File: src/rtl/svi_bank_pkg.sv
// rtl/svi_bank_pkg.sv - shared types and reset constants for the lane bank scheduler
package svi_bank_pkg;

    typedef enum logic [1:0] {
        F_X   = 2'd0,
        F_Y   = 2'd1,
        F_Z   = 2'd2,
        F_ALL = 2'd3
    } field_e;

    typedef struct packed {
        logic [7:0] x;
        logic [7:0] y;
        logic [7:0] z;
    } lane_t;

    localparam logic [7:0] LANE_RST_X = 8'hFF;
    localparam logic [7:0] LANE_RST_Y = 8'h00;
    localparam logic [7:0] LANE_RST_Z = 8'hFF;

    localparam lane_t LANE_RST = '{x: LANE_RST_X, y: LANE_RST_Y, z: LANE_RST_Z};

    typedef enum logic [1:0] {
        IDLE = 2'd0,
        CLR  = 2'd1,
        DONE = 2'd2
    } state_e;

endpackage

File: src/rtl/svi_rr_arbiter.sv
// rtl/svi_rr_arbiter.sv - round-robin arbiter with combinational one-hot grant
module svi_rr_arbiter #(
    parameter int NREQ = 4
) (
    input  logic            i_clk,
    input  logic            i_rst_n,
    input  logic [NREQ-1:0] req,
    input  logic            enable,
    output logic [NREQ-1:0] gnt
);

    localparam int PW = (NREQ > 1) ? $clog2(NREQ) : 1;

    logic [PW-1:0] ptr;
    logic [PW-1:0] ptr_nxt;
    logic [PW-1:0] idx;
    logic          found;

    // Search from ptr upward with wrap; NREQ need not be a power of two.
    always_comb begin
        gnt     = '0;
        ptr_nxt = ptr;
        idx     = '0;
        found   = 1'b0;
        if (enable) begin
            for (int k = 0; k < NREQ; k++) begin
                if (!found) begin
                    idx = PW'((int'(ptr) + k) % NREQ);
                    if (req[idx]) begin
                        gnt[idx] = 1'b1;
                        ptr_nxt  = PW'((int'(idx) + 1) % NREQ);
                        found    = 1'b1;
                    end
                end
            end
        end
    end

    always_ff @(posedge i_clk or negedge i_rst_n) begin
        if (!i_rst_n) begin
            ptr <= '0;
        end else begin
            ptr <= ptr_nxt;
        end
    end

endmodule

File: src/rtl/svi_bank_scheduler.sv
// rtl/svi_bank_scheduler.sv - lane array with arbitrated writes, clear sweep and registered read-back
module svi_bank_scheduler
    import svi_bank_pkg::*;
#(
    parameter  int NREQ  = 4,
    parameter  int NLANE = 8,
    localparam int LW    = $clog2(NLANE)
) (
    input  logic               i_clk,
    input  logic               i_rst_n,
    input  logic [NREQ-1:0]    i_req,
    input  logic [NREQ*LW-1:0] i_lane,
    input  logic [NREQ*2-1:0]  i_field,
    input  logic [NREQ*8-1:0]  i_data,
    output logic [NREQ-1:0]    o_gnt,
    input  logic               i_clr,
    output logic               o_busy,
    output logic               o_clr_done,
    input  logic [LW-1:0]      i_rd_lane,
    output logic [7:0]         o_a,
    output logic [7:0]         o_b,
    output logic [7:0]         o_c
);

    state_e        state;
    state_e        state_nxt;
    logic [LW-1:0] cnt;
    lane_t         lanes [NLANE];
    logic          arb_en;

    logic          wr_en;
    logic [LW-1:0] wr_lane;
    field_e        wr_field;
    logic [7:0]    wr_data;

    svi_rr_arbiter #(
        .NREQ(NREQ)
    ) u_arb (
        .i_clk  (i_clk),
        .i_rst_n(i_rst_n),
        .req    (i_req),
        .enable (arb_en),
        .gnt    (o_gnt)
    );

    // A clear request wins over any write in the cycle it is accepted.
    always_comb begin
        state_nxt = state;
        arb_en    = 1'b0;
        case (state)
            IDLE: begin
                if (i_clr) begin
                    state_nxt = CLR;
                end else begin
                    arb_en = 1'b1;
                end
            end
            CLR: begin
                if (cnt == LW'(NLANE - 1)) begin
                    state_nxt = DONE;
                end
            end
            DONE: begin
                if (i_clr) begin
                    state_nxt = CLR;
                end else begin
                    state_nxt = IDLE;
                    arb_en    = 1'b1;
                end
            end
            default: state_nxt = IDLE;
        endcase
    end

    always_ff @(posedge i_clk or negedge i_rst_n) begin
        if (!i_rst_n) begin
            state <= IDLE;
        end else begin
            state <= state_nxt;
        end
    end

    assign o_busy     = (state == CLR);
    assign o_clr_done = (state == DONE);

    always_comb begin
        wr_en    = |(o_gnt & i_req);
        wr_lane  = '0;
        wr_field = F_X;
        wr_data  = '0;
        for (int r = 0; r < NREQ; r++) begin
            if (o_gnt[r]) begin
                wr_lane  = i_lane[r*LW +: LW];
                wr_field = field_e'(i_field[r*2 +: 2]);
                wr_data  = i_data[r*8 +: 8];
            end
        end
    end

    // Power-of-two NLANE lets the sweep counter wrap back to zero on its own.
    always_ff @(posedge i_clk or negedge i_rst_n) begin
        if (!i_rst_n) begin
            cnt <= '0;
        end else if (state == CLR) begin
            cnt <= cnt + 1'b1;
        end
    end

    always_ff @(posedge i_clk or negedge i_rst_n) begin
        if (!i_rst_n) begin
            for (int i = 0; i < NLANE; i++) begin
                lanes[i] <= LANE_RST;
            end
        end else if (state == CLR) begin
            lanes[cnt] <= LANE_RST;
        end else if (wr_en) begin
            case (wr_field)
                F_X:   lanes[wr_lane].x <= wr_data;
                F_Y:   lanes[wr_lane].y <= wr_data;
                F_Z:   lanes[wr_lane].z <= wr_data;
                F_ALL: lanes[wr_lane]   <= '{x: wr_data, y: wr_data, z: wr_data};
                default: ;
            endcase
        end
    end

    always_ff @(posedge i_clk or negedge i_rst_n) begin
        if (!i_rst_n) begin
            o_a <= '0;
            o_b <= '0;
            o_c <= '0;
        end else begin
            o_a <= lanes[i_rd_lane].x;
            o_b <= lanes[i_rd_lane].y;
            o_c <= lanes[i_rd_lane].z;
        end
    end

endmodule

File: config.mk
export PLATFORM = ihp-sg13g2
export DESIGN_NAME = svi_bank_scheduler
export DESIGN_NICKNAME = d
export VERILOG_FILES = /design/src/rtl/svi_bank_pkg.sv /design/src/rtl/svi_rr_arbiter.sv /design/src/rtl/svi_bank_scheduler.sv
export SDC_FILE = /design/constraint.sdc
export NUM_CORES = 1
export LEC_CHECK = 0
export BUFFER_PORTS_ARGS = -buffer_cell sg13g2_buf_2
export CORE_ASPECT_RATIO = 0.75
export CORE_MARGIN = 20
export CORE_UTILIZATION = 35
export CTS_CLUSTER_SIZE = 4
export DETAILED_ROUTE_END_ITERATION = 8
export PLACE_DENSITY = 0.58
export RECOVER_POWER = 25
export SYNTH_ARGS = -nofsm -noshare
export SYNTH_HDL_FRONTEND = slang
export SYNTH_SLANG_ARGS = --single-unit
File: constraint.sdc
create_clock -name i_clk -period 1.8 [get_ports i_clk]
set_input_delay 0.18 -clock i_clk [delete_from_list [all_inputs] [get_ports i_clk]]
set_output_delay 0.18 -clock i_clk [all_outputs]
set_load 0.05 [all_outputs]
==> results.tsv, run 1 <==
metric	value	unit
route.metal4.wl	1806	um
skew	0.01068	ns
postSynthAreaPerCell	18.11	um2
tap_cells	0	
cts_buffers	65	
final_util	48.37	%
irDropWorstVdd	13.89	mV
start_kind	register	
final-setup-viol-count	167	
cts_num_sinks	223	
dr.pass1.iters	5	
dpl.hpwl	42450	um
finalHoldViolCount	0	
min_path_type	in -> reg	
period_share	107.5	%
die_area	84950	um2
vias_per_cell	6.713	
timing.hold.ws	0.09137	ns
syn_inst	1219	
ys_seq_area_share	49.50	%
coreArea	61270	um2
cp_max_fo	7	
grt_first_pass_wirelength	84100	um
arrival	2.08	ns
rsz0062_at_grt	true	
clock_latency	0.28	ns
synth.distinct_cells	36	
netlist_area	22070	um2
fin_crit	1.935	ns
route.metal3.wl	29680	um
wl_per_cell	36.93	um
clkSlewWorstSetupHoldPaths	0.02	ns
die_w	330.0	um
status	complete, but fails checks	
synthesis.nets	1281	
rows	56	
cp-end-kind	register	
leakage	2.243	uW
n_antenna_cell	0	
seqCellArea	10930	um2
dieHeight	257.5	um
synthFlopType	dfrbpq_1	
cts.path.max_buffers	3	
tns	-9.251	ns
tightest_slew	0.3868	ns
violations	negative setup slack	
place.port_buffers	91	
antenna_left	0	
drive_gt1_share	30.60	%
cts_tree	built	
required	1.95	ns
overflow	0	
place_congestion	0.5444	
grt_usage	8.737	%
grt_max_degree	9	
drv_fanout	0	
final_cells	1572	
max_freq	516.8	MHz
vias	10550	
antenna_found_initial	0	
start_util	36.02	%
nets	1635	
drv_slew	0	
ctsHoldBuffers	0	
drv_cap	0	
crit_type	reg -> reg	
final.setup.worst_slack	-0.1349	ns
synth_seq_cells	223	
dp.cells	1471	
drc	0	
htreeDepth	3	
ios	92	
slew_headroom	84.57	%
yosysWarningCount	1	
area_delta_synth_final	34.27	%
wirelength	58050	um
drtIter0Drc	510	
wl_metal2	26540	um
pwr_density_cell	756.8	nW/um2
multi_input_area	10380	um2
fillCellCount	3395	
first_global_vias	10990	
cts_root_buf	buf_16	
layout by cell type, fill, tap and decap left out, types with 4 or more instances in the layout:
| master | synthesis | layout |
|---|---|---|
| xnor2_1 | 4 | 4 |
| inv_1 | 18 | 19 |
| buf_16 | 0 | 83 |
| buf_2 | 24 | 146 |
| nand3b_1 | 17 | 17 |
| nand2_2 | 1 | 68 |
| nor2b_1 | 74 | 71 |
| nor4_2 | 3 | 5 |
| mux4_1 | 48 | 48 |
| nor2_2 | 5 | 19 |
| nand3_1 | 91 | 91 |
| nand2b_2 | 0 | 4 |
| nor2_1 | 57 | 43 |
| dfrbpq_1 | 223 | 221 |
| mux2_1 | 56 | 56 |
| o21ai_1 | 65 | 65 |
| nand4_1 | 9 | 9 |
| buf_8 | 12 | 69 |
| or2_1 | 16 | 15 |
| nor4_1 | 7 | 5 |
| a21oi_2 | 1 | 33 |
| and3_1 | 6 | 5 |
| a22oi_1 | 58 | 58 |
| a221oi_1 | 10 | 10 |
| nand2b_1 | 30 | 26 |
| buf_4 | 18 | 18 |
| or4_1 | 5 | 5 |
| nand2_1 | 117 | 50 |
| buf_1 | 81 | 171 |
| nor3_2 | 1 | 22 |
| a21oi_1 | 70 | 38 |
| and2_1 | 39 | 37 |
| a21o_1 | 15 | 13 |
| nor2b_2 | 2 | 5 |
| nor3_1 | 32 | 11 |
kinds of logic (layout without fill, tap and decap cells):
group,after synthesis,count (layout),synth area share [%]
muxes,104,104,12.89
DFF,223,223,49.50
buffers and inverters,153,506,6.561
AOI/OAI and AO/OA,219,219,9.988
xor gates and xnor gates,5,5,0.3289
and+or+nand+nor,515,515,20.73
metal layers:
layer / track usage (%) / vias to the layer above / part of all wire (%)
Metal5: 0 / - / 0.045
Metal1: - / 5245 / -
Metal4: 0.2677 / 4 / 3.1
Metal3: 16.40 / 295 / 51
Metal2: 18.43 / 5009 / 46
worst max-delay path, cell delays in order, from the launching register on:
cell,delay [ns]
dfrbpq_2,0.22
buf_1,0.09
a21o_1,0.12
a221oi_1,0.16
buf_2,0.14
buf_8,0.08
and2_2,0.11
nor4_2,0.05
buf_2,0.10
nor4_1,0.16
buf_4,0.18
nand2b_1,0.08
buf_4,0.10
buf_2,0.10
nand3_1,0.06
o21ai_1,0.05
area by class of cell:
cell class	instances	area share, %
Clock buffer	65	9.949
Clock inverter	1	0.01837
Sequential cell	223	36.88
Multi-Input combinational cell	843	35.04
Timing Repair Buffer	422	17.79
Inverter	18	0.3306
registers in the layout, summed over array words and instances (netlist names):
signal / flops
lanes: 192
u_arb.ptr: 2
o_c: 8
cnt: 3
state: 2
o_b: 8
o_a: 8
timing repair:
item | CTS | global route
setup buffers | 17 | 21
resized for setup | 66 | 175
pin swaps | 49 | 114
endpoints found under the setup margin | 168 | 192
hold endpoints to repair | 0 | 0
synthesized netlist by cell type, types with 5 or more instances:
| cell type | number | area (um2) |
|---|---|---|
| inv_1 | 18 | 97.98 |
| and3_1 | 6 | 76.20 |
| buf_8 | 12 | 283.0 |
| mux2_1 | 56 | 1016 |
| or4_1 | 5 | 72.58 |
| mux4_1 | 48 | 1829 |
| or2_1 | 16 | 145.2 |
| nor3_1 | 32 | 290.3 |
| dfrbpq_1 | 223 | 10920 |
| nand2_1 | 117 | 849.1 |
| nor2_2 | 5 | 54.43 |
| buf_4 | 18 | 261.3 |
| nand3b_1 | 17 | 215.9 |
| a22oi_1 | 58 | 629.2 |
| and2_1 | 39 | 353.8 |
| nor2_1 | 57 | 413.7 |
| buf_2 | 24 | 217.7 |
| a21o_1 | 15 | 190.5 |
| nand4_1 | 9 | 97.98 |
| nor2b_1 | 74 | 671.3 |
| nor4_1 | 7 | 76.20 |
| a21oi_1 | 70 | 635.0 |
| buf_1 | 81 | 587.9 |
| nand2b_1 | 30 | 272.2 |
| o21ai_1 | 65 | 589.7 |
| nand3_1 | 91 | 825.6 |
| a221oi_1 | 10 | 145.2 |
report_power, final:
group	internal [uW]	switching (uW)
clock	5230	2010
sequential	8500	600
combinational	2970	3120
worst paths after layout:
path / start / to / slack, ns / cells after the start
min reg2reg: lanes[109]$_DFFE_PN0P_ / lanes[109]$_DFFE_PN0P_ / 0.29 / 2
max: u_arb.ptr[0]$_DFFE_PN0P_ / lanes[111]$_DFFE_PN0P_ / -0.13 / 15
min: i_clr / state[0]$_DFFE_PN0P_ / 0.09 / 3
max in group asynchronous: i_rst_n / lanes[56]$_DFFE_PN0P_ / 0.67 / 4
min in group asynchronous: i_rst_n / lanes[118]$_DFFE_PN1P_ / 0.39 / 2
max reg2reg: u_arb.ptr[0]$_DFFE_PN0P_ / lanes[111]$_DFFE_PN0P_ / -0.13 / 15
through the flow:
stage	instance area, um2	setup WS, ns	total power, uW
global placement	24790	-0.2055	14200
detailed placement	24790	-0.2219	14290
CTS	28270	-0.06628	21670
floorplan	22200	-0.09263	12230
global route	29630	-0.2195	23200
finish	29630	-0.1349	22430
No activity file was read; power rests on OpenSTA's default activity.
==> inputs of run 2 (changes only) <==
--- a/config.mk
+++ b/config.mk
@@ -6,13 +6,16 @@
 export NUM_CORES = 1
 export LEC_CHECK = 0
 export BUFFER_PORTS_ARGS = -buffer_cell sg13g2_buf_2
+export CELL_PAD_IN_SITES_DETAIL_PLACEMENT = 1
+export CELL_PAD_IN_SITES_GLOBAL_PLACEMENT = 1
 export CORE_ASPECT_RATIO = 0.75
 export CORE_MARGIN = 20
 export CORE_UTILIZATION = 35
 export CTS_CLUSTER_SIZE = 4
 export DETAILED_ROUTE_END_ITERATION = 8
-export PLACE_DENSITY = 0.58
+export PLACE_DENSITY = 0.67
 export RECOVER_POWER = 25
+export SKIP_LAST_GASP = 1
 export SYNTH_ARGS = -nofsm -noshare
 export SYNTH_HDL_FRONTEND = slang
 export SYNTH_SLANG_ARGS = --single-unit
==> results.tsv, run 2 (synthesis gave the netlist of run 1 again) <==
metric	value	unit	change
rows	56		unchanged
place_congestion	0.5217		was 0.5444
critPathTopFamily	buffers and inverters		unchanged
nets	1633		was 1635
final_cells	1570		was 1572
irDropWorstVdd	9.431	mV	was 13.89 mV
period_share	105.0	%	was 107.5%
crit_type	reg -> reg		unchanged
n_antenna_cell	0		unchanged
vias	10640		was 10.55k
cts.path.max_buffers	3		unchanged
fillCellCount	3892		was 3395
cp_max_fo	6		was 7
hold_end	state[0]$_DFFE_PN0P_		unchanged
fin_crit	1.891	ns	was 1.935 ns
die_area	84950	um2	unchanged
die_w	330.0	um	unchanged
tap_cells	0		unchanged
r2r-start	u_arb.ptr[0]$_DFFE_PN0P_		unchanged
crit_top_cell	buf_1		was buf_2
clkSlewWorstSetupHoldPaths	0.02	ns	about the same
place.port_buffers	91		unchanged
min_path_type	in -> reg		unchanged
wl_metal2	29610	um	was 26540 um
dpl.hpwl	45400	um	was 42450 um
cts_root_buf	buf_16		unchanged
overflow	0		unchanged
crit_start	u_arb.ptr[0]$_DFFE_PN0P_		unchanged
path_cells	buf_2 -> nand2b_1 -> a21oi_2 -> and2_2 -> a21o_1 -> a221oi_1 -> buf_8 -> xnor2_1 -> buf_4 -> buf_1 -> buf_1 -> nand3b_1 -> nand4_1		was buf_1 -> a21o_1 -> a221oi_1 -> buf_2 -> buf_8 -> and2_2 -> nor4_2 -> buf_2 -> nor4_1 -> buf_4 -> nand2b_1 -> buf_4 -> buf_2 -> nand3_1 -> o21ai_1
antenna_found_initial	0		unchanged
drv_slew	0		unchanged
worstReg2RegEnd	lanes[69]$_DFFE_PN1P_		was lanes[111]$_DFFE_PN0P_
area_delta_synth_final	30.98	%	was 34.27%
largest_reg_flops	192		unchanged
antenna_left	0		unchanged
post-place-ws	-0.1455	ns	was -0.2219 ns
route.metal4.wl	1295	um	was 1806 um
rsz0062_at_grt	true		unchanged
clock_latency	0.28	ns	about the same
first_global_vias	11450		was 10.99k
drv_fanout	0		unchanged
top_register	lanes		unchanged
dp.cells	1463		was 1471
tns	-3.382	ns	was -9.251 ns
drive_gt1_share	25.99	%	was 30.60%
holdCritStartpoint	i_clr		unchanged
cts_tree	built		unchanged
status	complete, but fails checks		unchanged
dieHeight	257.5	um	unchanged
r2r_slack	-0.09	ns	was -0.13 ns
drc	0		unchanged
wirelength	61340	um	was 58050 um
tightest_slew	0.4209	ns	was 0.3868 ns
violations	negative setup slack		unchanged
mostFrequentLayoutCells	dfrbpq_1 (221), buf_1 (174), buf_2 (147), nand2_1 (94), nand3_1 (91)		was dfrbpq_1 (221), buf_1 (171), buf_2 (146), nand3_1 (91), buf_16 (83)
seqCellArea	10930	um2	unchanged
ff2ff_path_depth	13		was 15
ios	92		unchanged
drv_cap	0		unchanged
coreArea	61270	um2	unchanged
final.setup.worst_slack	-0.09081	ns	was -0.1349 ns
start_kind	register		unchanged
final-setup-viol-count	109		was 167
ctsHoldBuffers	0		unchanged
arrival	2.04	ns	was 2.08 ns
htreeDepth	3		unchanged
cp-end-kind	register		unchanged
grt_max_degree	9		unchanged
multi_input_area	10090	um2	was 10380 um2
start_util	36.02	%	unchanged
grt_usage	9.318	%	was 8.737%
cpPeakStageDelay	0.21	ns	was 0.22 ns
dr.pass1.iters	5		unchanged
pwr_density_cell	760.1	nW/um2	was 756.8 nW/um2
cts_buffers	65		unchanged
holdPathStages	3		unchanged
finalHoldViolCount	0		unchanged
slew_headroom	83.22	%	was 84.57%
path_buf_inv	5		was 7
cts_num_sinks	223		unchanged
wl_per_cell	39.07	um	was 36.93 um
skew	0.006294	ns	was 0.01068 ns
vias_per_cell	6.779		was 6.713
timing.hold.ws	0.09749	ns	was 0.09137 ns
grt_first_pass_wirelength	89880	um	was 84100 um
cp_num_cells	13		was 15
required	1.95	ns	about the same
leakage	2.130	uW	was 2.243 uW
drtIter0Drc	464		was 510
cpMaxStageDelayCell	dfrbpq_2		unchanged
max_freq	528.9	MHz	was 516.8 MHz
final_common_cell	dfrbpq_1		unchanged
route.metal3.wl	30430	um	was 29680 um
-- run 2: final cells by class --
type,count,area share [%]
clock buffer,65,10.20
sequential,223,37.80
timing repair buffer,420,16.75
multi-input combinational,843,34.90
clock inverter,1,0.01883
inverter,18,0.3389
-- run 2: layer usage --
layer	vias up	track usage, %
Metal1	5243	-
Metal5	-	0
Metal2	5194	20.47
Metal4	2	0.1162
Metal3	204	16.97
-- run 2: what timing repair did --
| item | 4_1_cts | 5_1_grt |
|---|---|---|
| setup endpoints to repair | 188 | 191 |
| resized for setup | 40 | 124 |
| endpoints found under the hold margin | 0 | 0 |
| pin swaps | 23 | 80 |
| setup buffers | 25 | 20 |
-- run 2: worst max path at each step --
stage | end | slack, ns
global route | lanes[69]$_DFFE_PN1P_ | -0.15
detailed placement | lanes[156]$_DFFE_PN0P_ | -0.15
CTS | lanes[43]$_DFFE_PN1P_ | -0.03
finish | lanes[69]$_DFFE_PN1P_ | -0.09
floorplan | lanes[173]$_DFFE_PN1P_ | -0.09
global placement | lanes[72]$_DFFE_PN1P_ | -0.11
-- run 2: per-stage QoR --
stage	power, uW	area, um2	utilization [%]
global placement	14060	24660	40.25
global route	22750	28910	47.18
CTS	21640	28030	45.75
floorplan	12230	22200	-
detailed placement	14210	24660	40.25
finish	21970	28910	47.18
-- run 2: power breakdown --
group          switching [uW]  internal [uW]  total, uW
sequential                581           8500       9080
clock                    2040           5230       7270
combinational            3050           2580       5630
total                    5670          16300      22000
-- run 2: worst register-to-register path, stage delays in order (launching register included) --
cell and delay [ns]:
dfrbpq_2 0.21, buf_2 0.11, nand2b_1 0.08, a21oi_2 0.10, and2_2 0.13, a21o_1 0.12
a221oi_1 0.20, buf_8 0.14, xnor2_1 0.18, buf_4 0.18, buf_1 0.08, buf_1 0.07
nand3b_1 0.10, nand4_1 0.06
==> inputs of run 3 (changes only) <==
--- a/config.mk
+++ b/config.mk
@@ -5,6 +5,7 @@
 export SDC_FILE = /design/constraint.sdc
 export NUM_CORES = 1
 export LEC_CHECK = 0
+export ABC_AREA = 1
 export BUFFER_PORTS_ARGS = -buffer_cell sg13g2_buf_2
 export CELL_PAD_IN_SITES_DETAIL_PLACEMENT = 1
 export CELL_PAD_IN_SITES_GLOBAL_PLACEMENT = 1
@@ -13,7 +14,7 @@
 export CORE_UTILIZATION = 35
 export CTS_CLUSTER_SIZE = 4
 export DETAILED_ROUTE_END_ITERATION = 8
-export PLACE_DENSITY = 0.67
+export PLACE_DENSITY = 0.7
 export RECOVER_POWER = 25
 export SKIP_LAST_GASP = 1
 export SYNTH_ARGS = -nofsm -noshare
==> results.tsv, run 3 <==
metric	value	unit	change
status	complete, but fails checks		unchanged
violations	negative setup slack		unchanged
yosysTopAreaCell	dfrbpq_1		unchanged
die_w	338.4	um	was 330.0 um
synthFlopType	dfrbpq_1		unchanged
p_int	18350	uW	was 16300 uW
grt_first_pass_wirelength	106300	um	was 89880 um
yosysWarningCount	1		unchanged
overflow	0		unchanged
synth.distinct_cells	31		was 36
antenna_found_initial	0		unchanged
dp.cells	2014		was 1463
vias_per_cell	6.309		was 6.779
swShare	32.02	%	was 25.80%
cts_root_buf	buf_16		unchanged
final.setup.worst_slack	-0.5828	ns	was -0.09081 ns
start_kind	register		unchanged
top_register	lanes		unchanged
max_freq	419.7	MHz	was 528.9 MHz
tns	-96.02	ns	was -3.382 ns
switchingPower	8646	uW	was 5670 uW
start_util	35.76	%	was 36.02%
clock_latency	0.28	ns	about the same
rsz0062_at_grt	true		unchanged
postSynthAreaPerCell	13.91	um2	was 18.11 um2
drv_cap	0		unchanged
tightest_slew	0.3401	ns	was 0.4209 ns
place.port_buffers	91		unchanged
yosysTopAreaCellShare	46.75	%	was 49.50%
synth_most_common_cell	nand2_1		was dfrbpq_1
dieHeight	263.8	um	was 257.5 um
arrival	2.52	ns	was 2.04 ns
min_path_type	in -> reg		unchanged
timing.hold.ws	0.07528	ns	was 0.09749 ns
ys_seq_area_share	46.75	%	was 49.50%
post-place-ws	-0.4052	ns	was -0.1455 ns
die_area	89260	um2	was 84950 um2
ios	92		unchanged
cp-end-kind	register		unchanged
clkPwrFrac	27.0	%	was 33.1%
synth_area_leaders	dfrbpq_1 (47%), nand2_1 (13%), o21ai_1 (7.8%), a21oi_1 (7.3%), nand3_1 (5.4%)		was dfrbpq_1 (50%), mux4_1 (8.3%), mux2_1 (4.6%), nand2_1 (3.8%), nand3_1 (3.7%)
drv_fanout	0		unchanged
cp_max_fo	8		was 6
pwr_density_cell	814.4	nW/um2	was 760.1 nW/um2
vias	13960		was 10.64k
htreeDepth	3		unchanged
ctsHoldBuffers	0		unchanged
tap_cells	0		unchanged
drive_gt1_share	31.01	%	was 25.99%
routed.top_layer	Metal5		
rows	58		was 56
required	1.94	ns	was 1.95 ns
first_global_vias	14200		was 11.45k
cts_num_sinks	223		unchanged
final_common_cell	buf_1		was dfrbpq_1
largest_reg_flops	192		unchanged
irDropWorstVdd	16.64	mV	was 9.431 mV
wirelength	76180	um	was 61340 um
grt_max_degree	9		unchanged
nets	2270		was 1633
route.metal4.wl	2519	um	was 1295 um
mostFrequentLayoutCells	buf_1 (299), nand2_1 (265), dfrbpq_1 (221), o21ai_1 (200), nand2_2 (189)		was dfrbpq_1 (221), buf_1 (174), buf_2 (147), nand2_1 (94), nand3_1 (91)
seqCellArea	10930	um2	unchanged
synth_seq_cells	223		unchanged
drtIter0Drc	703		was 464
clkSlewWorstSetupHoldPaths	0.02	ns	about the same
wl_per_cell	34.44	um	was 39.07 um
cts_tree	built		unchanged
synthesis.nets	1742		was 1281
cts_buffers	65		unchanged
grt_usage	10.37	%	was 9.318%
finalHoldViolCount	0		unchanged
area_delta_synth_final	41.86	%	was 30.98%
antenna_left	0		unchanged
n_antenna_cell	0		unchanged
dpl.hpwl	54460	um	was 45400 um
p_comb_share	40.5	%	was 25.6%
leakage	2.070	uW	was 2.130 uW
syn_inst	1680		was 1219
period_share	132.4	%	was 105.0%
crit_type	reg -> reg		unchanged
fillCellCount	4444		was 3892
route.metal3.wl	35960	um	was 30430 um
ys_top_cells_by_count	nand2_1 (420), dfrbpq_1 (223), o21ai_1 (200)		was dfrbpq_1 (223), nand2_1 (117), nand3_1 (91)
drc	0		unchanged
power.share.sequential	32.4	%	was 41.3%
wl_metal2	37680	um	was 29610 um
cts.path.max_buffers	3		unchanged
fin_crit	2.383	ns	was 1.891 ns
drv_slew	0		unchanged
place_congestion	0.5688		was 0.5217
final_cells	2212		was 1570
coreArea	65350	um2	was 61270 um2
final-setup-viol-count	197		was 109
netlist_area	23370	um2	was 22070 um2
multi_input_area	11430	um2	was 10090 um2
dr.pass1.iters	4		was 5
slew_headroom	86.43	%	was 83.22%
skew	0.01507	ns	was 0.006294 ns
-- run 3: changes by cell type after synthesis, sizes merged, moves of 27 or more --
cell	delta
a21oi	+118
o21ai	+135
and2	-38
inv	+106
nand3	+47
mux4	-48
nand2	+336
nor2b	-42
mux2	-51
nand2b	+31
nor3	-27
-- run 3: final cells by class --
cell class                 instances  area share (%)
timing repair buffer             586           21.22
inverter                         124           2.315
multi-input combinational       1208           34.49
sequential                       223           32.96
clock buffer                      70           9.002
clock inverter                     1         0.01642
-- run 3: critical path, stage by stage (launching register included) --
cell      delay, ns
dfrbpq_2       0.19
buf_8          0.09
nand2_1        0.07
nand2_2        0.08
buf_8          0.09
nor2_2         0.03
nor2_2         0.12
nor2_2         0.11
nand3_1        0.06
nand3_1        0.12
buf_4          0.12
buf_8          0.08
nand3_1        0.05
nand2_1        0.07
nor2b_1        0.09
nand2b_1       0.11
buf_1          0.10
buf_1          0.07
nor2_2         0.09
buf_8          0.12
nor2_2         0.03
o21ai_1        0.08
buf_8          0.15
nand2_2        0.05
o21ai_1        0.05
-- run 3: cells by family after synthesis --
family / synth area share, %
XOR/XNOR: 0.1863
AND/OR/NAND/NOR: 26.98
buffers and inverters: 8.928
AO/OA/AOI/OAI: 16.77
multiplexers: 0.3882
flip-flops: 46.75
-- run 3: final timing paths --
| path | endpoint | cells past startpoint | slack (ns) | startpoint |
|---|---|---|---|---|
| hold / removal | state[0]$_DFFE_PN0P_ | 3 | 0.08 | i_clr |
| setup / recovery | lanes[158]$_DFFE_PN0P_ | 24 | -0.58 | u_arb.ptr[0]$_DFFE_PN0P_ |
| min in group asynchronous | lanes[23]$_DFFE_PN1P_ | 1 | 0.33 | i_rst_n |
| hold reg to reg | lanes[152]$_DFFE_PN0P_ | 2 | 0.29 | lanes[152]$_DFFE_PN0P_ |
| max in group asynchronous | lanes[113]$_DFFE_PN1P_ | 4 | 0.69 | i_rst_n |
| setup reg to reg | lanes[158]$_DFFE_PN0P_ | 24 | -0.58 | u_arb.ptr[0]$_DFFE_PN0P_ |
-- run 3: repair_timing --
action,4_1_cts,5_1_grt
setup buffers,75,69
endpoints found under the hold margin,0,0
pin swaps,67,124
gates resized for setup,113,271
setup endpoints to repair,196,197
-- run 3: layer usage --
metal,track usage [%],up-vias
Metal1,-,6785
Metal2,23.33,6801
Metal4,0.1761,2
Metal5,0,-
Metal3,18.40,367
-- run 3: power by group through the flow --
stage                     Sequential, uW  Combinational (uW)  Clock, uW
after detailed placement            8770                8180          0
after global placement              8750                7970          0
final                               8750               10900       7300
after floorplan                     8680                4950          0
after CTS                           8740                8990       7310
after global routing                8850               11700       7520
-- run 3: stage by stage --
step	utilization [%]	area, um2	power [uW]
after floorplan	-	23810	13640
after global placement	41.02	26800	16720
after detailed placement	41.02	26800	16950
after CTS	47.46	31020	25050
after global routing	50.73	33150	28040
final	50.73	33150	27000
